===== src/rtl/sdc_rx_upscaler_if.sv =====
// Byte-in / word-out stream bundle for the SD receive upscaler.
// master = environment (byte source, word sink); slave = upscaler.
interface sdc_rx_upscaler_if;
  logic [7:0]  rx_data_in;
  logic        rx_valid_in;
  logic        rx_last_in;
  logic        rx_ready_in;
  logic [31:0] rx_data_out;
  logic        rx_last_out;
  logic        rx_valid_out;
  logic        rx_ready_out;

  modport master (
    output rx_data_in, rx_valid_in, rx_last_in, rx_ready_out,
    input  rx_ready_in, rx_data_out, rx_last_out, rx_valid_out
  );

  modport slave (
    input  rx_data_in, rx_valid_in, rx_last_in, rx_ready_out,
    output rx_ready_in, rx_data_out, rx_last_out, rx_valid_out
  );
endinterface


===== src/rtl/sdc_rx_upscaler.sv =====
// SD receive 8->32 upscaler: little-endian packing, block/transfer framing, one-cycle word latency.
// Byte input stalls only on an emitting byte while the output word is stalled; SDC_RX_LENCHK_EN enables rx_last_in length checking.
module sdc_rx_upscaler #(
  parameter int BLKSIZE_W = 12,
  parameter int BLKCNT_W  = 16
) (
  input  logic                 clk,
  input  logic                 rst,
  input  logic                 start,
  input  logic [BLKSIZE_W-1:0] block_size,
  input  logic [BLKCNT_W-1:0]  block_cnt,
  sdc_rx_upscaler_if.slave     bus,
  output logic                 rx_finish,
  output logic                 rx_error
);

  typedef enum logic [1:0] {IDLE, RUN, DRAIN} state_t;

  localparam logic [BLKSIZE_W-1:0] BS_ONE = 1;
  localparam logic [BLKCNT_W-1:0]  BC_ONE = 1;

  state_t                state, state_nxt;
  logic [BLKSIZE_W-1:0]  bsize_q;
  logic [BLKCNT_W-1:0]   bcnt_q;
  logic [BLKSIZE_W-1:0]  byte_counter;
  logic [BLKCNT_W-1:0]   block_counter;
  logic [1:0]            offset;
  logic [23:0]           acc;
  logic [31:0]           out_data;
  logic                  out_last;
  logic                  out_valid;
  logic                  finish_q;

  logic                  blk_end;
  logic                  blk_final;
  logic                  emit;
  logic                  out_hs;
  logic                  out_stall;
  logic                  ready;
  logic                  byte_fire;
  logic [31:0]           word;

  always_comb begin
    blk_end   = (byte_counter == bsize_q);
    blk_final = blk_end && (block_counter == bcnt_q);
    emit      = (offset == 2'd3) || blk_end;
    out_hs    = out_valid && bus.rx_ready_out;
    out_stall = out_valid && !bus.rx_ready_out;
    // Only a byte that would overwrite a stalled word has to wait.
    ready     = (state == RUN) && !(emit && out_stall);
    byte_fire = bus.rx_valid_in && ready;
  end

  // Accumulator lanes above offset are always zero, giving the zero padding for free.
  always_comb begin
    word = 32'd0;
    case (offset)
      2'd0:    word = {24'd0, bus.rx_data_in};
      2'd1:    word = {16'd0, bus.rx_data_in, acc[7:0]};
      2'd2:    word = {8'd0, bus.rx_data_in, acc[15:0]};
      default: word = {bus.rx_data_in, acc[23:0]};
    endcase
  end

  always_comb begin
    state_nxt = state;
    case (state)
      IDLE:    if (start) state_nxt = RUN;
      RUN:     if (byte_fire && blk_final) state_nxt = DRAIN;
      DRAIN:   if (out_hs) state_nxt = IDLE;
      default: state_nxt = IDLE;
    endcase
  end

  always_ff @(posedge clk) begin
    if (rst) state <= IDLE;
    else     state <= state_nxt;
  end

  always_ff @(posedge clk) begin
    if (rst) begin
      bsize_q       <= '0;
      bcnt_q        <= '0;
      byte_counter  <= '0;
      block_counter <= '0;
      offset        <= 2'd0;
      acc           <= 24'd0;
      out_data      <= 32'd0;
      out_last      <= 1'b0;
      out_valid     <= 1'b0;
      finish_q      <= 1'b0;
    end else begin
      finish_q <= (state == DRAIN) && out_hs;

      if (state == IDLE && start) begin
        bsize_q       <= block_size;
        bcnt_q        <= block_cnt;
        byte_counter  <= '0;
        block_counter <= '0;
        offset        <= 2'd0;
        acc           <= 24'd0;
      end else if (byte_fire) begin
        if (emit) begin
          offset <= 2'd0;
          acc    <= 24'd0;
        end else begin
          offset <= offset + 2'd1;
          case (offset)
            2'd0:    acc[7:0]   <= bus.rx_data_in;
            2'd1:    acc[15:8]  <= bus.rx_data_in;
            default: acc[23:16] <= bus.rx_data_in;
          endcase
        end
        if (blk_end) begin
          byte_counter <= '0;
          if (!blk_final) block_counter <= block_counter + BC_ONE;
        end else begin
          byte_counter <= byte_counter + BS_ONE;
        end
      end

      // A reload in the handshake cycle replaces the old word with no bubble.
      if (byte_fire && emit) begin
        out_data  <= word;
        out_last  <= blk_end;
        out_valid <= 1'b1;
      end else if (out_hs) begin
        out_valid <= 1'b0;
      end
    end
  end

`ifdef SDC_RX_LENCHK_EN
  logic err_q;

  // Framing follows the internal count; the receiver's marker is only audited.
  always_ff @(posedge clk) begin
    if (rst)                                          err_q <= 1'b0;
    else if (state == IDLE && start)                  err_q <= 1'b0;
    else if (byte_fire && (bus.rx_last_in != blk_end)) err_q <= 1'b1;
  end

  assign rx_error = err_q;
`else
  logic unused_last_in;

  assign unused_last_in = bus.rx_last_in;
  assign rx_error       = 1'b0;
`endif

  assign bus.rx_ready_in  = ready;
  assign bus.rx_data_out  = out_data;
  assign bus.rx_last_out  = out_last;
  assign bus.rx_valid_out = out_valid;
  assign rx_finish        = finish_q;

endmodule


===== src/flat_wrapper.sv =====
// flat-port wrapper written by rule: the top's interface ports become plain ports
module sdc_rx_upscaler_flat 
#(
  parameter int BLKSIZE_W = 12,
  parameter int BLKCNT_W  = 16
)
  (clk, rst, start, block_size, block_cnt, rx_finish, rx_error, bus_rx_data_in, bus_rx_valid_in, bus_rx_last_in, bus_rx_ready_out, bus_rx_ready_in, bus_rx_data_out, bus_rx_last_out, bus_rx_valid_out);
  sdc_rx_upscaler_if bus_i ();
  input  logic clk;
  input  logic rst;
  input  logic start;
  input  logic [BLKSIZE_W-1:0] block_size;
  input  logic [BLKCNT_W-1:0] block_cnt;
  output logic rx_finish;
  output logic rx_error;
  input wire logic [$bits(bus_i.rx_data_in)-1:0] bus_rx_data_in;
  input wire logic [$bits(bus_i.rx_valid_in)-1:0] bus_rx_valid_in;
  input wire logic [$bits(bus_i.rx_last_in)-1:0] bus_rx_last_in;
  input wire logic [$bits(bus_i.rx_ready_out)-1:0] bus_rx_ready_out;
  output wire logic [$bits(bus_i.rx_ready_in)-1:0] bus_rx_ready_in;
  output wire logic [$bits(bus_i.rx_data_out)-1:0] bus_rx_data_out;
  output wire logic [$bits(bus_i.rx_last_out)-1:0] bus_rx_last_out;
  output wire logic [$bits(bus_i.rx_valid_out)-1:0] bus_rx_valid_out;
  assign bus_i.rx_data_in = bus_rx_data_in;
  assign bus_i.rx_valid_in = bus_rx_valid_in;
  assign bus_i.rx_last_in = bus_rx_last_in;
  assign bus_i.rx_ready_out = bus_rx_ready_out;
  assign bus_rx_ready_in = bus_i.rx_ready_in;
  assign bus_rx_data_out = bus_i.rx_data_out;
  assign bus_rx_last_out = bus_i.rx_last_out;
  assign bus_rx_valid_out = bus_i.rx_valid_out;
  sdc_rx_upscaler #(.BLKSIZE_W(BLKSIZE_W), .BLKCNT_W(BLKCNT_W)) u_core (.clk(clk), .rst(rst), .start(start), .block_size(block_size), .block_cnt(block_cnt), .bus(bus_i), .rx_finish(rx_finish), .rx_error(rx_error));
endmodule

===== config.mk =====
export PLATFORM = ihp-sg13g2
export DESIGN_NAME = sdc_rx_upscaler_flat
export DESIGN_NICKNAME = d
export VERILOG_FILES = /design/src/rtl/sdc_rx_upscaler_if.sv /design/src/rtl/sdc_rx_upscaler.sv /design/src/flat_wrapper.sv
export SDC_FILE = /design/constraint.sdc
export NUM_CORES = 1
export LEC_CHECK = 0
export ABC_AREA = 1
export BUFFER_PORTS_ARGS = -buffer_cell sg13g2_buf_2
export CAP_MARGIN = 20
export CORE_MARGIN = 24
export CORE_UTILIZATION = 58
export CTS_CLUSTER_SIZE = 6
export DETAILED_ROUTE_END_ITERATION = 12
export HOLD_SLACK_MARGIN = 0.02
export PLACE_DENSITY_LB_ADDON = 0.1
export SYNTH_ARGS = -nofsm -noshare
export SYNTH_HDL_FRONTEND = slang
export SYNTH_SLANG_ARGS = --single-unit

===== constraint.sdc =====
create_clock -name clk -period 1.9 [get_ports clk]
set_clock_uncertainty 0.1 [all_clocks]
set_input_delay 0.095 -clock clk [delete_from_list [all_inputs] [get_ports clk]]
set_output_delay 0.095 -clock clk [all_outputs]
set_load 0.005 [all_outputs]

==> flow_summary.yaml, run 1 <==
outcome:
  status: "finished with violations"
  violations: "fanout limit"
die:
  num_rows: 35
  nWellTaps: 0
  fp.dieArea_sq_um: 34100
  die_w_um: 185
  initial_core_util_pct: 60.1
  core_sq_um: 18000
  die_h_um: 185
  ios: 79
logic_synthesis:
  synth-simple-area-share_pct: 19.1
  synth_xor_area_share_pct: 5.49
  synth_compound_area_share_pct: 13.3
  ys_warn_count: 1
  synthCells: 673
  synth_common_cells: "dfrbpq_1, a21oi_1, nand2_1"
  synth_top_cell_by_area: "dfrbpq_1"
  synth_most_common_cell: "dfrbpq_1"
  ys_types: 32
  ys.flop_type: "dfrbpq_1"
  synthTopCellsByArea: "dfrbpq_1, a21oi_1, nand2_1"
  synth_top_area_share_pct: 53.8
  synth_comb_area_leader: "simple AND/OR/NAND/NOR gates"
  ys_seq_area_share_pct: 53.8
  synthMuxAreaShare_pct: 1.17
  synth-seq-cells: 119
  syn_avg_cell_area_sq_um: 16.1
  synth_area_sq_um: 10800
grt:
  antenna_found_initial: 0
  grt_max_degree: 17
  grt_pass1_wl_um: 34500
  grt_pass1_vias: 5401
  track_usage_pct: 8.69
  grt_overflow: 0
placed_design:
  port-buffer-count: 76
  gp_congestion: 0.518
  hpwl_um: 15500
power_and_ir_drop:
  peakVddDrop_v: 0.00402
  p_leak_nw: 333
  p_per_area_nw_per_um2: 416
detailed_routing:
  wire_per_inst_um: 21.7
  wl_um: 21600
  drt_iter0_markers: 250
  viasPerCell: 5.40
  drc: 0
  num_vias: 5367
  postRouteAntennaNets: 0
  first_pass_iters: 4
critical_path:
  rr_worst_depth: 12
  critPathKind: "reg -> reg"
  cp-start-kind: "register"
  required_ns: 2.09
  crit_path_end_kind: "register"
  crit_arrival_ns: 1.92
  cp_max_fo: 8
finish:
  syn2layout_area_growth_pct: 30.4
  final-seq-area_sq_um: 5830
  nNetsFinal: 1029
  nFillCells: 747
  post-route-util_pct: 78.4
  drive_gt1_share_pct: 15.7
  antenna_cells: 0
  multi_input_area_sq_um: 4250
timing:
  setup_tns_ns: 0
  setup_violations: 0
  rsz0062_at_grt: "no"
  slew_headroom_pct: 86.0
  max_freq_ghz: 0.576
  drv_fanout: 1
  tightest_slew_ns: 0.350
  slew_violations: 0
  hold_viol_final: 0
  post-route-min-period_ns: 1.74
  fin_crit_sh_pct: 91.4
cts:
  cts_tree: "built"
  clock-root-buffer: "buf_4"
  clock_path_buffers: 3
  numCtsBuffers: 49
  htreeDepth: 5
  clkLatencyLatePin_ns: 0.42
  clock_sinks: 119
  path_clk_slew_ns: 0.03
flow_run:
  max_cap_violations: 0
min_path:
  worstHoldPathType: "in -> reg"
  worstHoldPathCells: 3
-- logic make-up after synthesis --
family / count (synthesis)
DFF: 119
and+or+nand+nor: 253
AOI/OAI and AO/OA: 152
buffers and inverters: 99
xor gates and xnor gates: 41
other: 2
muxes: 7
-- final cells by class --
cell class,count,area share (%)
sequential,119,41.3
multi-input combinational,453,30.1
timing repair buffer,184,13.6
tie,120,6.16
clock buffer,49,6.06
inverter,60,2.47
clock inverter,9,0.347
-- per-layer routing --
metal,wire [um],global-route usage (%),vias up
Metal5,15,0,-
Metal2,11800,22.7,2390
Metal4,819,0.225,2
Metal1,-,-,2839
Metal3,9020,13.0,136
-- layout by cell type, fill, tap and decap left out --
cell type / instances
a21oi_1: 91
a21oi_2: 3
a22oi_1: 28
and2_1: 1
buf_1: 55
buf_2: 82
buf_4: 34
buf_8: 18
dfrbpq_1: 119
dlygate4sd3_1: 44
inv_1: 65
inv_2: 2
inv_4: 1
inv_8: 1
mux2_1: 7
nand2_1: 80
nand2_2: 8
nand2b_1: 3
nand3_1: 32
nand4_1: 7
nor2_1: 78
nor2_2: 2
nor2b_1: 11
nor2b_2: 2
nor3_1: 22
nor3_2: 2
nor4_1: 3
nor4_2: 1
o21ai_1: 30
or4_1: 1
tiehi: 119
tielo: 1
xnor2_1: 21
xor2_1: 20
-- report_power, final --
part / switching, mW / internal (mW)
combinational: 0.217 / 0.164
clock: 0.744 / 1.26
sequential: 0.0237 / 3.46
total: 0.985 / 4.89
-- registers in the layout (all words and copies together), names as in the netlist, 2 cells and up --
| name | cells |
|---|---|
| u_core.acc | 24 |
| u_core.bcnt_q | 16 |
| u_core.block_counter | 16 |
| u_core.bsize_q | 12 |
| u_core.bus.rx_data_out | 32 |
| u_core.byte_counter | 12 |
| u_core.offset | 2 |
| u_core.state | 2 |
-- repair_timing --
item / CTS / global route
endpoints found under the setup margin: 0 / 52
hold buffers: 44 / 0
hold endpoints to repair: 92 / 0
setup buffers: 0 / 5
gates resized for setup: 0 / 3
-- final timing paths --
path,start,end,slack (ns)
worst max-delay path,u_core.byte_counter[4],u_core.acc[16],0.16
worst min-delay path,rst,u_core.bus.rx_valid_out,0.15
worst max register to register,u_core.byte_counter[4],u_core.acc[16],0.16
worst min register to register,u_core.acc[23],u_core.acc[23],0.20
-- through the flow --
step	hold WS, ns	cells	cell area (sq um)	setup slack (ns)	total power, mW
CTS	0.131	989	14000	0.0775	5.87
floorplan	0.0977	791	11700	0.379	3.73
global route	0.131	994	14100	0.0000477	6.08
global placement	0.143	887	12400	0.159	3.82
finish	0.154	994	14100	0.164	5.87
detailed placement	0.149	887	12400	0.0886	3.83
-- critical path, cell delays in order (launching register included) --
cell,delay (ns)
dfrbpq_1,0.23
xor2_1,0.15
nor4_1,0.06
nand3_1,0.05
buf_4,0.10
nand2_2,0.09
a21oi_2,0.12
nand2_2,0.13
inv_4,0.06
buf_1,0.14
buf_1,0.17
nand3_1,0.10
a21oi_1,0.11
Note: power is estimated with default switching activity, not from simulation.
==> inputs of run 2 (changes only) <==
CORE_UTILIZATION = 59   (was 58)
CTS_BUF_LIST = sg13g2_buf_8   (was default)
GPL_ROUTABILITY_DRIVEN = 0   (was default)
==> flow_summary.yaml, run 2 (synthesized netlist as in run 1, its figures left out) <==
critical_path:
  cpPeakStageDelay_ns: 0.23
  crit_slowest_cell: "dfrbpq_1"
  crit_path_end_kind: "register"
  required_ns: 1.96
  critPathKind: "reg -> reg"
  crit_chain: "xor2_1, nor4_1, nand3_1, nand2_2, a21oi_2, nand2_2, nor2b_2, buf_8, inv_8, buf_2, nand2_1, a21oi_1"
  cp-start-kind: "register"
  crit_path_frequent_cell: "nand2_2"
  cp_max_fo: 8
  crit_arrival_ns: 1.84
timing:
  whs_ns: 0.167
  setup_violations: 0
  post-route-min-period_ns: 1.78
  max_freq_ghz: 0.561
  fin_crit_sh_pct: 93.8
  tightest_slew_ns: 0.364
  slew_headroom_pct: 85.5
  hold_viol_final: 0
  slew_violations: 0
  drv_fanout: 1
  setup_ws_ns: 0.119
power_and_ir_drop:
  seqPwrFrac_pct: 52.6
  power.clock.fraction_pct: 41.9
  p_sw_share_pct: 16.9
  p_comb_share_pct: 5.5
  p_per_area_nw_per_um2: 464
  p_sw_mw: 1.12
  p_leak_nw: 321
  peakVddDrop_v: 0.00516
  intPower_mw: 5.52
die:
  fp.dieArea_sq_um: 33700
  die_w_um: 184
  num_rows: 35
  core_sq_um: 17900
  initial_core_util_pct: 60.5
  die_h_um: 184
  ios: 79
  nWellTaps: 0
finish:
  drive_gt1_share_pct: 15.2
  design_area_sq_um: 14300
  multi_input_area_sq_um: 4240
  antenna_cells: 0
  largest_reg_flops: 32
  syn2layout_area_growth_pct: 32.1
  final_cells: 989
  layout_common_cells: "dfrbpq_1, tiehi, a21oi_1, nand2_1, buf_2"
  final-seq-area_sq_um: 5830
  post-route-util_pct: 79.9
  nNetsFinal: 1024
  nFillCells: 732
cts:
  cts_tree: "built"
  htreeDepth: 5
  clock-root-buffer: "buf_8"
  numCtsBuffers: 49
  clock_sinks: 119
  path_clk_slew_ns: 0.03
  clkLatencyLatePin_ns: 0.30
  clock_path_buffers: 3
detailed_routing:
  viasPerCell: 5.37
  wire_per_inst_um: 21.5
  drc: 0
  drt_iter0_markers: 208
  num_vias: 5307
  wl_um: 21300
  postRouteAntennaNets: 0
  first_pass_iters: 4
grt:
  antenna_found_initial: 0
  track_usage_pct: 8.64
  grt_pass1_vias: 5338
  grt_overflow: 0
  grt_pass1_wl_um: 34100
  grt_max_degree: 17
placed_design:
  port-buffer-count: 76
  dpl_cell_area_sq_um: 12400
  place_ws_ns: 0.0988
  dp.cells: 885
  hpwl_um: 15300
outcome:
  status: "finished with violations"
  violations: "fanout limit"
min_path:
  worstHoldPathType: "reg -> reg"
flow_run:
  max_cap_violations: 0
[run 2: worst max-delay path: cells and delay by family (launching register included)]
kind	cells	cell delay [ns]
simple gates	6	0.76
compound gates	2	0.19
buf+inv	3	0.25
xor+xnor	1	0.13
flops	1	0.23
[run 2: stage by stage]
step	power [mW]	TNS, ns
floorplan	3.73	0
global placement	3.81	0
detailed placement	3.82	0
global route	6.84	-0.0746
finish	6.65	0
CTS	6.65	0
[run 2: final cells by class]
class,instances,share of cell area [%]
inverter,60,2.43
tie,120,6.09
clock inverter,9,0.342
clock buffer,49,8.08
sequential,119,40.7
multi-input combinational,453,29.6
timing repair buffer,179,12.7
[run 2: final timing paths]
| path | depth (start not counted) | end | slack (ns) | from |
|---|---|---|---|---|
| worst max-delay path | 12 | u_core.block_counter[6] | 0.12 | u_core.byte_counter[9] |
| worst min-delay path | 1 | u_core.rx_finish | 0.17 | u_core.state[0] |
| worst max register to register | 12 | u_core.block_counter[6] | 0.12 | u_core.byte_counter[9] |
| worst min register to register | 1 | u_core.rx_finish | 0.17 | u_core.state[0] |
[run 2: what timing repair did]
action / CTS / global route
setup buffers: 0 / 7
hold buffers: 39 / 0
endpoints found under the setup margin: 0 / 19
hold endpoints to repair: 41 / 0
resized for setup: 0 / 1
[run 2: layer usage]
metal   up-vias  wire, um  track usage [%]
Metal5        -        15                0
Metal4        3       709            0.293
Metal3      127      8700             12.7
Metal2     2331     11900             22.8
Metal1     2846         -                -
[run 2: power by group through the flow]
stage          clock network, mW  registers (mW)  logic, mW
2_1_floorplan                  0            3.52      0.213
3_3_place_gp                   0            3.52      0.294
3_5_place_dp                   0            3.52      0.302
4_1_cts                     2.80            3.50      0.352
5_1_grt                     2.93            3.50      0.405
6_report                    2.78            3.50      0.367
==> inputs of run 3 (changes only) <==
CORE_UTILIZATION = 51   (was 59)
==> flow_summary.yaml, run 3 (synthesized netlist as in run 1, its figures left out) <==
critical_path:
  reg2reg_from: "u_core.byte_counter[2]"
  cp_max_fo: 7
  critPathKind: "reg -> reg"
  cp-start-kind: "register"
  crit_path_end_kind: "register"
  required_ns: 1.97
  crit_arrival_ns: 1.75
  r2r_slack_ns: 0.22
  cp-startpoint: "u_core.byte_counter[2]"
detailed_routing:
  wl_um: 20700
  postRouteAntennaNets: 0
  viasPerCell: 5.19
  drt_iter0_markers: 208
  num_vias: 5151
  first_pass_iters: 4
  wire_per_inst_um: 20.9
  drc: 0
grt:
  grt_util_metal4_pct: 0
  grt_max_degree: 17
  antenna_found_initial: 0
  track_usage_pct: 7.56
  grt_pass1_wl_um: 33100
  grt_pass1_vias: 5295
  grtUsagemetal2_pct: 19.6
  metal3_usage_pct: 11.5
  grt_overflow: 0
  busiest_layer: "Metal2"
die:
  core_sq_um: 20300
  nWellTaps: 0
  num_rows: 37
  ios: 79
  die_w_um: 194
  die_h_um: 194
  initial_core_util_pct: 53.3
  fp.dieArea_sq_um: 37500
min_path:
  hp-start: "start"
  worstHoldPathType: "in -> reg"
timing:
  hold_viol_final: 0
  setup_tns_ns: 0
  setup_violations: 0
  post-route-min-period_ns: 1.68
  fin_crit_sh_pct: 88.5
  drv_fanout: 1
  rsz0062_at_grt: "no"
  slew_headroom_pct: 86.0
  max_freq_ghz: 0.595
  slew_violations: 0
  tightest_slew_ns: 0.351
finish:
  nNetsFinal: 1027
  syn2layout_area_growth_pct: 32.7
  antenna_cells: 0
  nFillCells: 971
  multi_input_area_sq_um: 4260
  largest_reg_flops: 32
  final-seq-area_sq_um: 5830
  design_area_sq_um: 14400
  layout_common_cells: "dfrbpq_1, tiehi, a21oi_1, buf_2, nand2_1"
  drive_gt1_share_pct: 16.1
cts:
  path_clk_slew_ns: 0.02
  numCtsBuffers: 49
  clock_sinks: 119
  clock_path_buffers: 3
  clock-root-buffer: "buf_8"
  clkLatencyLatePin_ns: 0.30
  cts_tree: "built"
  htreeDepth: 5
flow_run:
  max_cap_violations: 0
placed_design:
  hpwl_um: 15500
  dpl_cell_area_sq_um: 12400
  port-buffer-count: 76
power_and_ir_drop:
  seqPwrFrac_pct: 52.8
  p_per_area_nw_per_um2: 461
  peakVddDrop_v: 0.00579
  power.clock.fraction_pct: 41.7
  p_leak_nw: 461
  p_sw_share_pct: 16.6
  intPower_mw: 5.52
  p_comb_share_pct: 5.5
  p_sw_mw: 1.10
outcome:
  status: "finished with violations"
  violations: "fanout limit"
==> run 3: changes by cell type in the layout (fill, tap and decap cells not counted) <==
cell	before	now
nor4_2	0	2
buf_2	79	86
buf_1	60	55
nor4_1	4	2
buf_4	0	1
==> run 3: final timing paths <==
| kind | end | depth (start not counted) |
|---|---|---|
| hold reg to reg | u_core.rx_finish | 1 |
| setup reg to reg | u_core.bus.rx_data_out[6] | 11 |
| setup / recovery | u_core.bus.rx_data_out[6] | 11 |
| hold / removal | u_core.bsize_q[11] | 4 |
==> run 3: routing by layer <==
metal | wire length [um] | up-vias
Metal5 | 0 | -
Metal4 | 565 | 0
Metal3 | 9040 | 81
Metal2 | 11100 | 2222
Metal1 | - | 2848
==> run 3: cell type report <==
class | instances | share of cell area (%)
tie | 120 | 6.06
multi-input combinational | 453 | 29.7
sequential | 119 | 40.6
clock buffer | 49 | 8.04
timing repair buffer | 182 | 12.9
inverter | 60 | 2.42
clock inverter | 9 | 0.341
==> run 3: timing repair <==
action / CTS / global route
hold buffers: 39 / 0
setup buffers: 0 / 9
endpoints found under the hold margin: 49 / 0
setup endpoints to repair: 0 / 30
gates resized for setup: 0 / 7
==> run 3: worst max-delay path: stages, from the launching register on <==
cell	delay (ns)
dfrbpq_1	0.20
xor2_1	0.16
nor4_2	0.08
nand3_1	0.08
nand2_2	0.08
a21oi_2	0.11
nand2_2	0.15
inv_4	0.06
buf_1	0.16
buf_1	0.17
nand3_1	0.11
a21oi_1	0.08
==> run 3: through the flow <==
step	setup slack (ns)	power [mW]	instances	utilization (%)	hold slack, ns
2_1_floorplan	0.379	3.73	791	-	0.0977
3_3_place_gp	0.138	3.82	886	61.0	0.145
3_5_place_dp	0.0938	3.83	886	61.0	0.155
4_1_cts	0.0849	6.64	983	70.1	0.103
5_1_grt	0.0182	6.83	992	70.7	0.115
6_report	0.219	6.62	992	70.7	0.106
==> run 3: power groups by stage <==
stage          logic, mW  registers [mW]  clock network (mW)
2_1_floorplan      0.213            3.52                   0
3_3_place_gp       0.297            3.52                   0
3_5_place_dp       0.305            3.52                   0
4_1_cts            0.354            3.50                2.79
5_1_grt            0.409            3.50                2.92
6_report           0.366            3.50                2.76
